`config.mk`:
```
export PLATFORM = ihp-sg13g2
export DESIGN_NAME = vital_alarm_manager
export DESIGN_NICKNAME = d
export VERILOG_FILES = /design/src/rtl/vital_alarm_manager.sv
export SDC_FILE = /design/constraint.sdc
export NUM_CORES = 1
export LEC_CHECK = 0
export BUFFER_PORTS_ARGS = -buffer_cell sg13g2_buf_2
export CAP_MARGIN = 20
export CORE_ASPECT_RATIO = 0.5
export CORE_UTILIZATION = 43
export CTS_CLUSTER_SIZE = 7
export DETAILED_ROUTE_END_ITERATION = 7
export PLACE_DENSITY = 0.6
export SLEW_MARGIN = 20
export SYNTH_ARGS = -nofsm -noshare
export SYNTH_HDL_FRONTEND = slang
export SYNTH_SLANG_ARGS = --single-unit
export TNS_END_PERCENT = 30
```
`constraint.sdc`:
```
create_clock -name clk -period 1.5 [get_ports clk]
set_clock_uncertainty 0.1 [all_clocks]
set_input_delay 0.15 -clock clk [delete_from_list [all_inputs] [get_ports clk]]
set_output_delay 0.15 -clock clk [all_outputs]
set_load 0.03 [all_outputs]
```
`src/rtl/vital_alarm_manager.sv`:
```
// vital_alarm_manager: debounces four detector flags, timestamps each debounced rising edge and
// queues it in a FIFO drained over valid/ready. Escalation only with VITAL_ALARM_ESCALATION_EN.

module vital_alarm_channel #(
   parameter int DEBOUNCE_CYCLES = 4,
   parameter int ESCALATE_CYCLES = 1000
) (
   input  logic clk,
   input  logic rst_n,
   input  logic flag,
   output logic active,
   output logic rise,
   output logic escalate
);
   localparam int DW = $clog2(DEBOUNCE_CYCLES + 1);
   localparam logic [DW-1:0] DEB_MAX = DW'(DEBOUNCE_CYCLES);

   logic [DW-1:0] debCnt;
   logic          activeQ;

   always_ff @(posedge clk or negedge rst_n) begin
      if (!rst_n) begin
         debCnt  <= '0;
         active  <= 1'b0;
         activeQ <= 1'b0;
      end else begin
         activeQ <= active;
         if (!flag) begin
            debCnt <= '0;
            active <= 1'b0;
         end else begin
            if (debCnt != DEB_MAX) debCnt <= debCnt + 1'b1;
            if (debCnt >= DEB_MAX - 1'b1) active <= 1'b1;
         end
      end
   end

   // One-cycle pulse the clock after the debounced bit rises.
   assign rise = active & ~activeQ;

`ifdef VITAL_ALARM_ESCALATION_EN
   localparam int EW = $clog2(ESCALATE_CYCLES + 1);
   localparam logic [EW-1:0] ESC_MAX = EW'(ESCALATE_CYCLES);

   logic [EW-1:0] escCnt;

   // Cleared off the raw flag so escalate drops on the same edge as the debounced bit.
   always_ff @(posedge clk or negedge rst_n) begin
      if (!rst_n) begin
         escCnt   <= '0;
         escalate <= 1'b0;
      end else if (!flag) begin
         escCnt   <= '0;
         escalate <= 1'b0;
      end else if (active) begin
         if (escCnt != ESC_MAX) escCnt <= escCnt + 1'b1;
         if (escCnt >= ESC_MAX - 1'b1) escalate <= 1'b1;
      end
   end
`else
   assign escalate = 1'b0;
`endif
endmodule

module vital_alarm_manager #(
   parameter int DEBOUNCE_CYCLES = 4,
   parameter int FIFO_DEPTH      = 8,
   parameter int TS_W            = 16,
   parameter int ESCALATE_CYCLES = 1000
) (
   input  logic                          clk,
   input  logic                          rst_n,
   input  logic                          fall_flag,
   input  logic                          pressure_flag,
   input  logic                          blood_flag,
   input  logic                          temp_flag,
   input  logic                          alarm_ready,
   input  logic                          overflow_clr,
   output logic                          alarm_valid,
   output logic [1:0]                    alarm_code,
   output logic [TS_W-1:0]               alarm_ts,
   output logic [3:0]                    active_alarms,
   output logic [$clog2(FIFO_DEPTH):0]   fifo_count,
   output logic                          overflow,
   output logic [3:0]                    escalate
);
   localparam int AW = $clog2(FIFO_DEPTH);
   localparam logic [AW:0] FULL_CNT = (AW+1)'(FIFO_DEPTH);

   typedef struct packed {
      logic [1:0]      code;
      logic [TS_W-1:0] ts;
   } alarmEvent_t;

   logic [3:0]      flags, rise, pend, grant, grantEff;
   logic [1:0]      winCode;
   logic [TS_W-1:0] tsCnt;
   logic [AW-1:0]   wrPtr, rdPtr;
   logic [AW:0]     count;
   logic            full, push, pop, ovfSet;
   alarmEvent_t     mem [FIFO_DEPTH];
   alarmEvent_t     headEvt;

   assign flags = {temp_flag, blood_flag, pressure_flag, fall_flag};

   for (genvar gi = 0; gi < 4; gi++) begin : gChan
      vital_alarm_channel #(
         .DEBOUNCE_CYCLES (DEBOUNCE_CYCLES),
         .ESCALATE_CYCLES (ESCALATE_CYCLES)
      ) uChan (
         .clk      (clk),
         .rst_n    (rst_n),
         .flag     (flags[gi]),
         .active   (active_alarms[gi]),
         .rise     (rise[gi]),
         .escalate (escalate[gi])
      );
   end

   always_ff @(posedge clk or negedge rst_n) begin
      if (!rst_n) tsCnt <= '0;
      else        tsCnt <= tsCnt + 1'b1;
   end

   // Lowest index wins: fall > pressure > blood > temperature.
   assign grant = pend & (~pend + 4'd1);

   always_comb begin
      winCode = 2'd3;
      if (pend[0])      winCode = 2'd0;
      else if (pend[1]) winCode = 2'd1;
      else if (pend[2]) winCode = 2'd2;
   end

   assign full     = (count == FULL_CNT);
   assign pop      = alarm_valid & alarm_ready;
   assign push     = (|pend) & (~full | pop);
   assign grantEff = push ? grant : 4'd0;
   // A rise on a channel whose previous event is still waiting (and not leaving now) is lost.
   assign ovfSet   = |(rise & pend & ~grantEff);

   always_ff @(posedge clk or negedge rst_n) begin
      if (!rst_n) begin
         pend     <= '0;
         overflow <= 1'b0;
         wrPtr    <= '0;
         rdPtr    <= '0;
         count    <= '0;
      end else begin
         pend <= (pend & ~grantEff) | rise;
         if (ovfSet)            overflow <= 1'b1;
         else if (overflow_clr) overflow <= 1'b0;
         if (push) wrPtr <= wrPtr + 1'b1;
         if (pop)  rdPtr <= rdPtr + 1'b1;
         if (push && !pop)      count <= count + 1'b1;
         else if (pop && !push) count <= count - 1'b1;
      end
   end

   always_ff @(posedge clk) begin
      if (push) mem[wrPtr] <= '{code: winCode, ts: tsCnt};
   end

   assign headEvt     = mem[rdPtr];
   assign alarm_valid = (count != '0);
   assign alarm_code  = alarm_valid ? headEvt.code : 2'd0;
   assign alarm_ts    = alarm_valid ? headEvt.ts : '0;
   assign fifo_count  = count;
endmodule

```
Word level (Yosys, flattened, before mapping). Memories as Yosys holds them, arrays and structs flattened. Cells that the tools add are included.

$add $sub $neg: 10. Order comparisons: 4. Equality and inequality tests: 13. Muxes and demuxes: 28. Bitwise operators: 19. Reduce and logical (&&, ||, !) cells: 9.

Operators with widths (number): two-way mux 3 bit (8); adder 3 x 1 -> 3 bit (second input constant) (6); adder 16 x 1 -> 16 bit (second input constant) (1); bitwise AND 4 bit (4); two-way mux 16 bit (1); != test 2 x 1 -> 1 bit (second input constant) (8); two-way mux 1 bit (13); greater-or-equal comparator 3 x 2 -> 1 bit (second input constant) (4); two-way mux 4 bit (3); != test 3 bit (second input constant) (4); adder 4 x 1 -> 4 bit (second input constant) (2); NOT 4 bit (2); OR reduction 4 bit (2); bitwise AND 1 bit (6); two-way mux 2 bit (3); NOT 1 bit (5); == test 4 bit (second input constant) (1); OR 4 bit (1); nonzero test 2 bit (2); nonzero test 4 bit (1); subtractor 4 x 1 -> 4 bit (second input constant) (1); logical AND 1 bit (2); logical NOT 1 bit (2); OR 1 bit (1).

Register bits: 51. Bits in writable memories: 144. Output and inout port bits: 32. Logic and storage cells: 102. Memories kept: 1.

Memories: mem (depth 8, width 18, rd ports 1, clocked after memory_dff 0, write ports 1, RTL line 101) `alarmEvent_t mem [FIFO_DEPTH];`.

Logic depth before layout (Yosys ltp). Gate-level depths: netlist of the first run.

Word-level depth: 9. Gate-level depth with buffers: 8. Depth with buffers taken out: 6.

By module. From an unflattened synthesis of the first run, not the netlist that was laid out.

Cells, all modules: 647. Area total of the unflattened synthesis: 16468.6 sq um.

Modules (own cells, without submodules): vital_alarm_manager (instances 1, cells an instance 571, area an instance 14959.0 sq um, seq. area each 8573.0 sq um); vital_alarm_channel (instances 4, cells an instance 19, area an instance 377.4 sq um, seq. area each 244.9 sq um).

Worst setup path before layout of the first run. Ideal clock, no wire load.

Kind: reg2out. From: register rdPtr[0]. To: output alarm_ts[10]. Data arrival time: 1143 ps. Data required time: 1250 ps. Setup slack: 107 ps. Cell stages (with the launch flop): 7. Buffers on the path: 3. Cell sequence: dfrbpq_1 -> buf_1 -> buf_2 -> buf_2 -> mux4_1 -> nand2_1 -> a21oi_1.

Word-level cells in the longest chain between the ends: 2.

RTL lines: start, declared (RTL line 98) `logic [AW-1:0] wrPtr, rdPtr;`; start signal, assigned (RTL line 154) `if (pop) rdPtr <= rdPtr + 1'b1;`; memory read (8 x 18 bit); two-way mux 16 bit (RTL line 167) `assign alarm_ts = alarm_valid ? headEvt.ts : '0;`; end, declared (RTL line 81) `output logic [TS_W-1:0] alarm_ts,`.

Every way passes these cells.

Worst setup path in the final report of the first run.
From: register rdPtr[0]. To: output alarm_ts[13].

Same word-level chain as after synthesis.

==> qor.log, run 1 <==
INFO  placed_design  place.port_buffers=35
INFO  route          antenna_left=0
INFO  global_route   groute.usage.overall=6.33%
INFO  layout         final_nets=931
INFO  global_route   antenna_found_initial=0
INFO  synth          yosys.cell_types.count=32
INFO  sta            worst_pin_slew=0.394ns
INFO  clocking       cts-buffers-inserted=49
INFO  placed_design  place_hpwl=18400um
INFO  layout         layout_area_growth_over_synthesis=21.1%
INFO  synth          syn_inst=659
INFO  synth          yosys.area.top_type=dfrbpq_1
INFO  hold_path      hp-start=gChan[0].uChan.active
INFO  die            row_count=36
INFO  power          vdd_ir_drop_max=14500uV
INFO  worst_setup_path worstPathMaxFanout=7
INFO  route          vias_per_cell=5.67
INFO  route          metal4_wirelength=92um
INFO  synth          post_synth_instance_area=16600um^2
INFO  route          drtIter0Drc=173
INFO  sta            unrepaired_setup_endpoints_after_global_routing=true
INFO  die            starting_density_of_the_core=43.9%
INFO  die            io-pin-count=40
INFO  route          wl_metal3=12100um
INFO  global_route   grt_first_pass_wirelength=40300um
INFO  global_route   grt-ovfl-total=0
INFO  worst_setup_path arrival=1.28ns
INFO  die            taps=0
INFO  route          routedWlPerCell=27.3um
INFO  worst_setup_path cp-end-kind=output pin
INFO  placed_design  placedCellCount=856
INFO  worst_setup_path timing.setup.critical_path_class=flop to output pin
INFO  clocking       cts_num_sinks=195
INFO  worst_setup_path cp-startpoint=rdPtr[0]
INFO  synth          yosys_warnings=1
INFO  sta            relSlewSlack=84.3%
INFO  layout         final_layout_size_suffix_gt1_share=17.0%
INFO  placed_design  finalWeightedCongestion=0.454
INFO  global_route   maximum_number_of_pins_on_one_net_before_global_route_repair=17
INFO  clocking       cts_max_level=5
INFO  sta            maxClockFrequency=654MHz
INFO  route          wirelength=25200um
INFO  sta            hold_viol=0
INFO  synth          synth_top_cell_area_share=57.7%
INFO  sta            fanout_violations=1
INFO  clocking       clock_latency_on_the_worst_skew_pair=0.38ns
INFO  die            floorplan.core_area=37700um^2
INFO  sta            finalSetupViolCount=4
INFO  synth          synth.ff_latch_count=195
INFO  synth          yosysSeqAreaShare=57.7%
INFO  sta            min_period_over_period=102%
INFO  synth          yosys-top-cells-area=dfrbpq_1 58%, mux2_1 16%, mux4_1 8.3%
INFO  worst_setup_path timing.rr.start=fifo_count[0]
INFO  power          power-per-cell-area=932nW/um^2
INFO  clocking       ctsLongestPathBuffers=3
INFO  hold_path      min-delay-path-class=flop to flop
INFO  layout         utilization=53.2%
INFO  run_status     status=finished, violations left
INFO  worst_setup_path crit_path_start_kind=flop
INFO  sta            worst_slack=-0.0287ns
INFO  synth          avgSynthCellArea=25.1um^2
INFO  sta            fin_crit=1.53ns
INFO  clocking       cts_root_buffer=buf_8
INFO  clocking       tritoncts=done
INFO  worst_setup_path critPathRequiredTime=1.25ns
INFO  global_route   grt_pass1_vias=5902
INFO  clocking       clk_transition_reported_paths=0.03ns
INFO  route          first_pass_iters=4
INFO  layout         fin_cells=924
INFO  job            timing.max_cap.violations=0
INFO  route          drc=0
INFO  die            dieHeight=174um
INFO  synth          synthFlopType=dfrbpq_1
INFO  die            die_area=54300um^2
INFO  power          leakage=1260nW
INFO  die            floorplan.die.width=312um
INFO  route          wl_metal2=13000um
INFO  layout         antenna_cells=0
INFO  route          dr_total_vias=5236
INFO  run_status     violated_checks=max-fanout violations, negative setup slack
INFO  sta            slew_viol_final=0
path summary, 6_finish.rpt:
path                       slack, ns                        to  cells past startpoint
max in group asynchronous       0.56                 tsCnt[12]                      4
setup reg to reg                0.13                mem[1][14]                      6
min in group asynchronous       0.27  gChan[3].uChan.debCnt[0]                      2
hold reg to reg                 0.13    gChan[0].uChan.activeQ                      0
hold / removal                  0.13    gChan[0].uChan.activeQ                      0
setup / recovery               -0.03              alarm_ts[13]                      6
cell usage after synthesis (3+ instances only):
master / instances
buf_8: 12
xor2_1: 8
nand3b_1: 3
a21oi_1: 25
a22oi_1: 3
nand3_1: 17
nor3_1: 7
o21ai_1: 6
nor2_1: 19
buf_16: 6
nand4_1: 10
buf_1: 40
nand2b_1: 23
nor2b_1: 13
a21o_1: 3
xnor2_1: 22
dfrbpq_1: 195
inv_1: 12
buf_2: 8
mux4_1: 36
mux2_1: 145
nand2_1: 33
through the flow:
stage	setup slack, ns	hold slack [ns]	power, mW	cell area [um^2]	TNS, ns
finish	-0.0287	0.128	18.7	20000	-0.0388
global route	-0.129	0.142	19.4	20000	-1.54
CTS	-0.0560	0.133	18.6	19900	-0.534
detailed placement	0.0743	0.125	13.2	17700	0
global placement	0.0913	0.120	13.2	17700	0
floorplan	0.107	0.109	12.4	17600	0
critical path: stages (launching register included):
cell and delay [ns]:
dfrbpq_2 0.21, buf_16 0.10, buf_4 0.08, mux4_1 0.20, nand2_1 0.07, a21oi_2 0.11
buf_2 0.14
layout make-up:
cell class | instances | area [um^2]
Tie cell | 148 | 1070
Clock inverter | 3 | 16.3
Clock buffer | 49 | 1500
Multi-Input combinational cell | 383 | 6090
Inverter | 12 | 65.3
Fill cell | 1955 | 17600
Timing Repair Buffer | 134 | 1730
Sequential cell | 195 | 9560
routing by layer:
| metal | up-vias | global-route usage, % | part of all wire (%) |
|---|---|---|---|
| Metal1 | 2886 | - | - |
| Metal2 | 2332 | 14.5 | 52 |
| Metal3 | 18 | 11.1 | 48 |
| Metal4 | 0 | 0 | 0.36 |
| Metal5 | - | 0 | 0 |
timing repair:
item,CTS,global route
setup buffers,7,2
hold buffers,7,0
gates resized for setup,70,14
endpoints found under the hold margin,21,0
pin swaps,12,4
setup endpoints to repair,19,21
cell usage in the layout, fill, tap and decap left out:
master / n
mux2_1: 145
buf_2: 43
dfrbpq_2: 4
and2_1: 2
a21oi_1: 10
nor2_1: 18
buf_4: 9
nor3_1: 7
a21oi_2: 16
tiehi: 144
nand2_2: 6
buf_1: 48
nand2b_1: 23
a22oi_1: 3
nand3b_1: 3
mux4_1: 36
or3_1: 2
dfrbpq_1: 191
or2_1: 2
nand4_1: 10
buf_8: 55
nor2_2: 1
xor2_1: 8
buf_16: 21
nor2b_1: 13
a21o_1: 3
tielo: 4
xnor2_1: 22
o21ai_1: 6
nand2_1: 27
dlygate4sd3_1: 7
nand3_1: 17
nor3_2: 1
nor4_2: 1
and3_1: 1
inv_1: 15
state kept, by name (all words and copies together), names as in the netlist:
signal / cells
overflow: 1
mem: 144
fifo_count: 4
gChan.uChan.active: 4
rdPtr: 3
wrPtr: 3
gChan.uChan.debCnt: 12
pend: 4
tsCnt: 16
gChan.uChan.activeQ: 4
kinds of logic after synthesis:
family                    after synthesis  share of synthesized area [%]
DFF                                   195                           57.7
muxes                                 181                           24.2
and+or+nand+nor                       134                           7.14
buffers and inverters                  79                           6.03
AOI/OAI and AO/OA                      38                           2.21
xor gates and xnor gates               30                           2.63
other                                   2                         0.0877
where the power goes:
part | internal, mW | switching, mW
combinational | 3.12 | 1.94
sequential | 8.43 | 0.432
clock | 3.17 | 1.57
No activity file was read; power rests on OpenSTA's default activity.
==> run 2: changes to the inputs <==
--- a/config.mk
+++ b/config.mk
@@ -12,6 +12,7 @@
 export CTS_CLUSTER_SIZE = 7
 export DETAILED_ROUTE_END_ITERATION = 7
 export PLACE_DENSITY = 0.6
+export REMOVE_ABC_BUFFERS = 1
 export SLEW_MARGIN = 20
 export SYNTH_ARGS = -nofsm -noshare
 export SYNTH_HDL_FRONTEND = slang
==> qor.log, run 2 (synthesis gave the netlist of run 1 again) <==
INFO  worst_setup_path arrival=1.27ns [about the same]
INFO  placed_design  place_hpwl=18900um [+2.8%]
INFO  global_route   groute.usage.overall=6.53% [+0.21 points]
INFO  clocking       clock_latency_on_the_worst_skew_pair=0.37ns [about the same]
INFO  die            dieHeight=174um [unchanged]
INFO  route          wl_metal2=13900um [+6.3%]
INFO  route          drc=0 [unchanged]
INFO  worst_setup_path critPathRequiredTime=1.25ns [about the same]
INFO  layout         top_register=mem
INFO  worst_setup_path timing.setup.critical_path_class=flop to output pin
INFO  die            floorplan.die.width=312um [unchanged]
INFO  worst_setup_path crit_path_start_kind=flop
INFO  die            floorplan.core_area=37700um^2 [unchanged]
INFO  sta            unrepaired_setup_endpoints_after_global_routing=true
INFO  route          routedWlPerCell=28.2um [+3.4%]
INFO  job            timing.max_cap.violations=0 [unchanged]
INFO  route          dr_total_vias=5303 [+1.3%]
INFO  placed_design  dp_area=18000um^2 [+1.4%]
INFO  clocking       cts-buffers-inserted=49 [unchanged]
INFO  clocking       cts_max_level=5 [unchanged]
INFO  global_route   grt-ovfl-total=0 [unchanged]
INFO  sta            maxClockFrequency=657MHz [+0.47%]
INFO  global_route   routing_layer_with_the_top_usage_in_global_route=Metal2
INFO  sta            fin_setup_tns=-0.0504ns [-0.0116 ns]
INFO  sta            fin_crit=1.52ns [-0.00708 ns]
INFO  layout         final_cell_mix=192 x dfrbpq_1, 145 x mux2_1, 144 x tiehi
INFO  clocking       cts_num_sinks=195 [unchanged]
INFO  sta            finalSetupViolCount=5 [+1]
INFO  placed_design  place.port_buffers=35 [unchanged]
INFO  worst_setup_path worstPathMaxFanout=6 [-1]
INFO  route          vias_per_cell=5.66 [-0.13%]
INFO  placed_design  finalWeightedCongestion=0.468 [+3.2%]
INFO  run_status     status=finished, violations left
INFO  sta            min_period_over_period=101% [-0.47 points]
INFO  layout         max_reg_flops=144 [unchanged]
INFO  clocking       ctsLongestPathBuffers=3 [unchanged]
INFO  run_status     violated_checks=max-fanout violations, negative setup slack
INFO  layout         reg.largest.list=mem: 144 flops, tsCnt: 16 flops, gChan.uChan.debCnt: 12 flops
INFO  route          metal4_wirelength=142um [+54%]
INFO  hold_path      min-delay-path-class=input port to flop
INFO  power          vdd_ir_drop_max=9570uV [-34%]
INFO  clocking       tritoncts=done
INFO  sta            fanout_violations=1 [unchanged]
INFO  layout         post_layout_instance_area=20500um^2 [+2.5%]
INFO  global_route   grt_first_pass_wirelength=41500um [+3.1%]
INFO  sta            hold_viol=0 [unchanged]
INFO  clocking       clk_transition_reported_paths=0.03ns [about the same]
INFO  layout         utilization=54.5% [+1.3 points]
INFO  layout         layout.cells.most_common=dfrbpq_1
INFO  layout         layout_area_growth_over_synthesis=24.1%
INFO  placed_design  dpl_worst_slack=0.00661ns [-0.0677 ns]
INFO  die            die_area=54300um^2 [unchanged]
INFO  route          wirelength=26500um [+4.9%]
INFO  die            taps=0 [unchanged]
INFO  die            starting_density_of_the_core=43.9% [unchanged]
INFO  die            row_count=36 [unchanged]
INFO  sta            relSlewSlack=83.0% [-1.3 points]
INFO  route          first_pass_iters=4 [unchanged]
INFO  route          wl_metal3=12500um [+3.0%]
INFO  worst_setup_path reg2reg_setup_slack=0.05ns [-0.08 ns]
INFO  route          drtIter0Drc=217 [+25%]
INFO  worst_setup_path cp-end-kind=output pin
INFO  global_route   maximum_number_of_pins_on_one_net_before_global_route_repair=17 [unchanged]
INFO  global_route   global_route_metal3_usage=11.5% [+0.35 points]
INFO  layout         antenna_cells=0 [unchanged]
INFO  route          antenna_left=0 [unchanged]
INFO  global_route   fraction_of_metal2_tracks_used_by_global_routing=15.0% [+0.49 points]
INFO  die            io-pin-count=40 [unchanged]
INFO  layout         final_layout_size_suffix_gt1_share=18.2% [+1.3 points]
INFO  clocking       cts_root_buffer=buf_8
INFO  power          power-per-cell-area=927nW/um^2 [-0.47%]
INFO  power          leakage=1240nW [-1.6%]
INFO  sta            worst_pin_slew=0.427ns [+0.0330 ns]
INFO  global_route   antenna_found_initial=0 [unchanged]
INFO  global_route   grt_pass1_vias=5965 [+1.1%]
INFO  sta            worst_slack=-0.0216ns [+0.00708 ns]
INFO  global_route   grtUsagemetal4=0% [unchanged]
INFO  sta            slew_viol_final=0 [unchanged]
INFO  layout         final_nets=944 [+1.4%]
[run 2: worst max-delay path, cell delays in order (launching register included)]
cell and delay (ns):
dfrbpq_2 0.22, buf_16 0.10, buf_16 0.08, mux4_1 0.20, nand2_2 0.07, a21oi_2 0.12, buf_8 0.11
[run 2: timing repair]
action | 4_1_cts | 5_1_grt
gates cloned | 0 | 0
hold buffers | 6 | 0
endpoints found under the setup margin | 20 | 135
endpoints found under the hold margin | 19 | 0
pin swaps | 5 | 21
gates resized for setup | 62 | 42
setup buffers | 8 | 9
[run 2: routing by layer]
layer	up-vias	part of all wire [%]
Metal1	2913	-
Metal2	2358	52
Metal3	32	47
Metal4	0	0.54
Metal5	-	0
[run 2: power by group]
part / internal (mW) / switching [mW]
clock: 3.17 / 1.58
sequential: 8.43 / 0.433
combinational: 3.39 / 2.04
[run 2: final timing paths]
check / start / to / depth (start not counted)
setup / recovery: rdPtr[0] / alarm_ts[11] / 6
hold / removal: alarm_ready / pend[1] / 4
setup reg to reg: fifo_count[1] / mem[7][14] / 6
hold reg to reg: gChan[0].uChan.active / gChan[0].uChan.activeQ / 0
max in group asynchronous: rst_n / tsCnt[6] / 4
min in group asynchronous: rst_n / fifo_count[1] / 2
[run 2: metrics by stage]
step	cells	hold slack, ns	power [mW]
CTS	928	0.00657	18.8
global route	937	0.0252	19.8
detailed placement	862	0.128	13.4
floorplan	738	0.147	12.2
finish	937	0.0395	19.0
global placement	862	0.126	13.3
[run 2: layout make-up]
class | instances | area, um^2
Fill cell | 1951 | 17100
Sequential cell | 195 | 9560
Multi-Input combinational cell | 383 | 6130
Timing Repair Buffer | 147 | 2190
Clock buffer | 49 | 1500
Tie cell | 148 | 1070
Inverter | 12 | 67.1
Clock inverter | 3 | 16.3
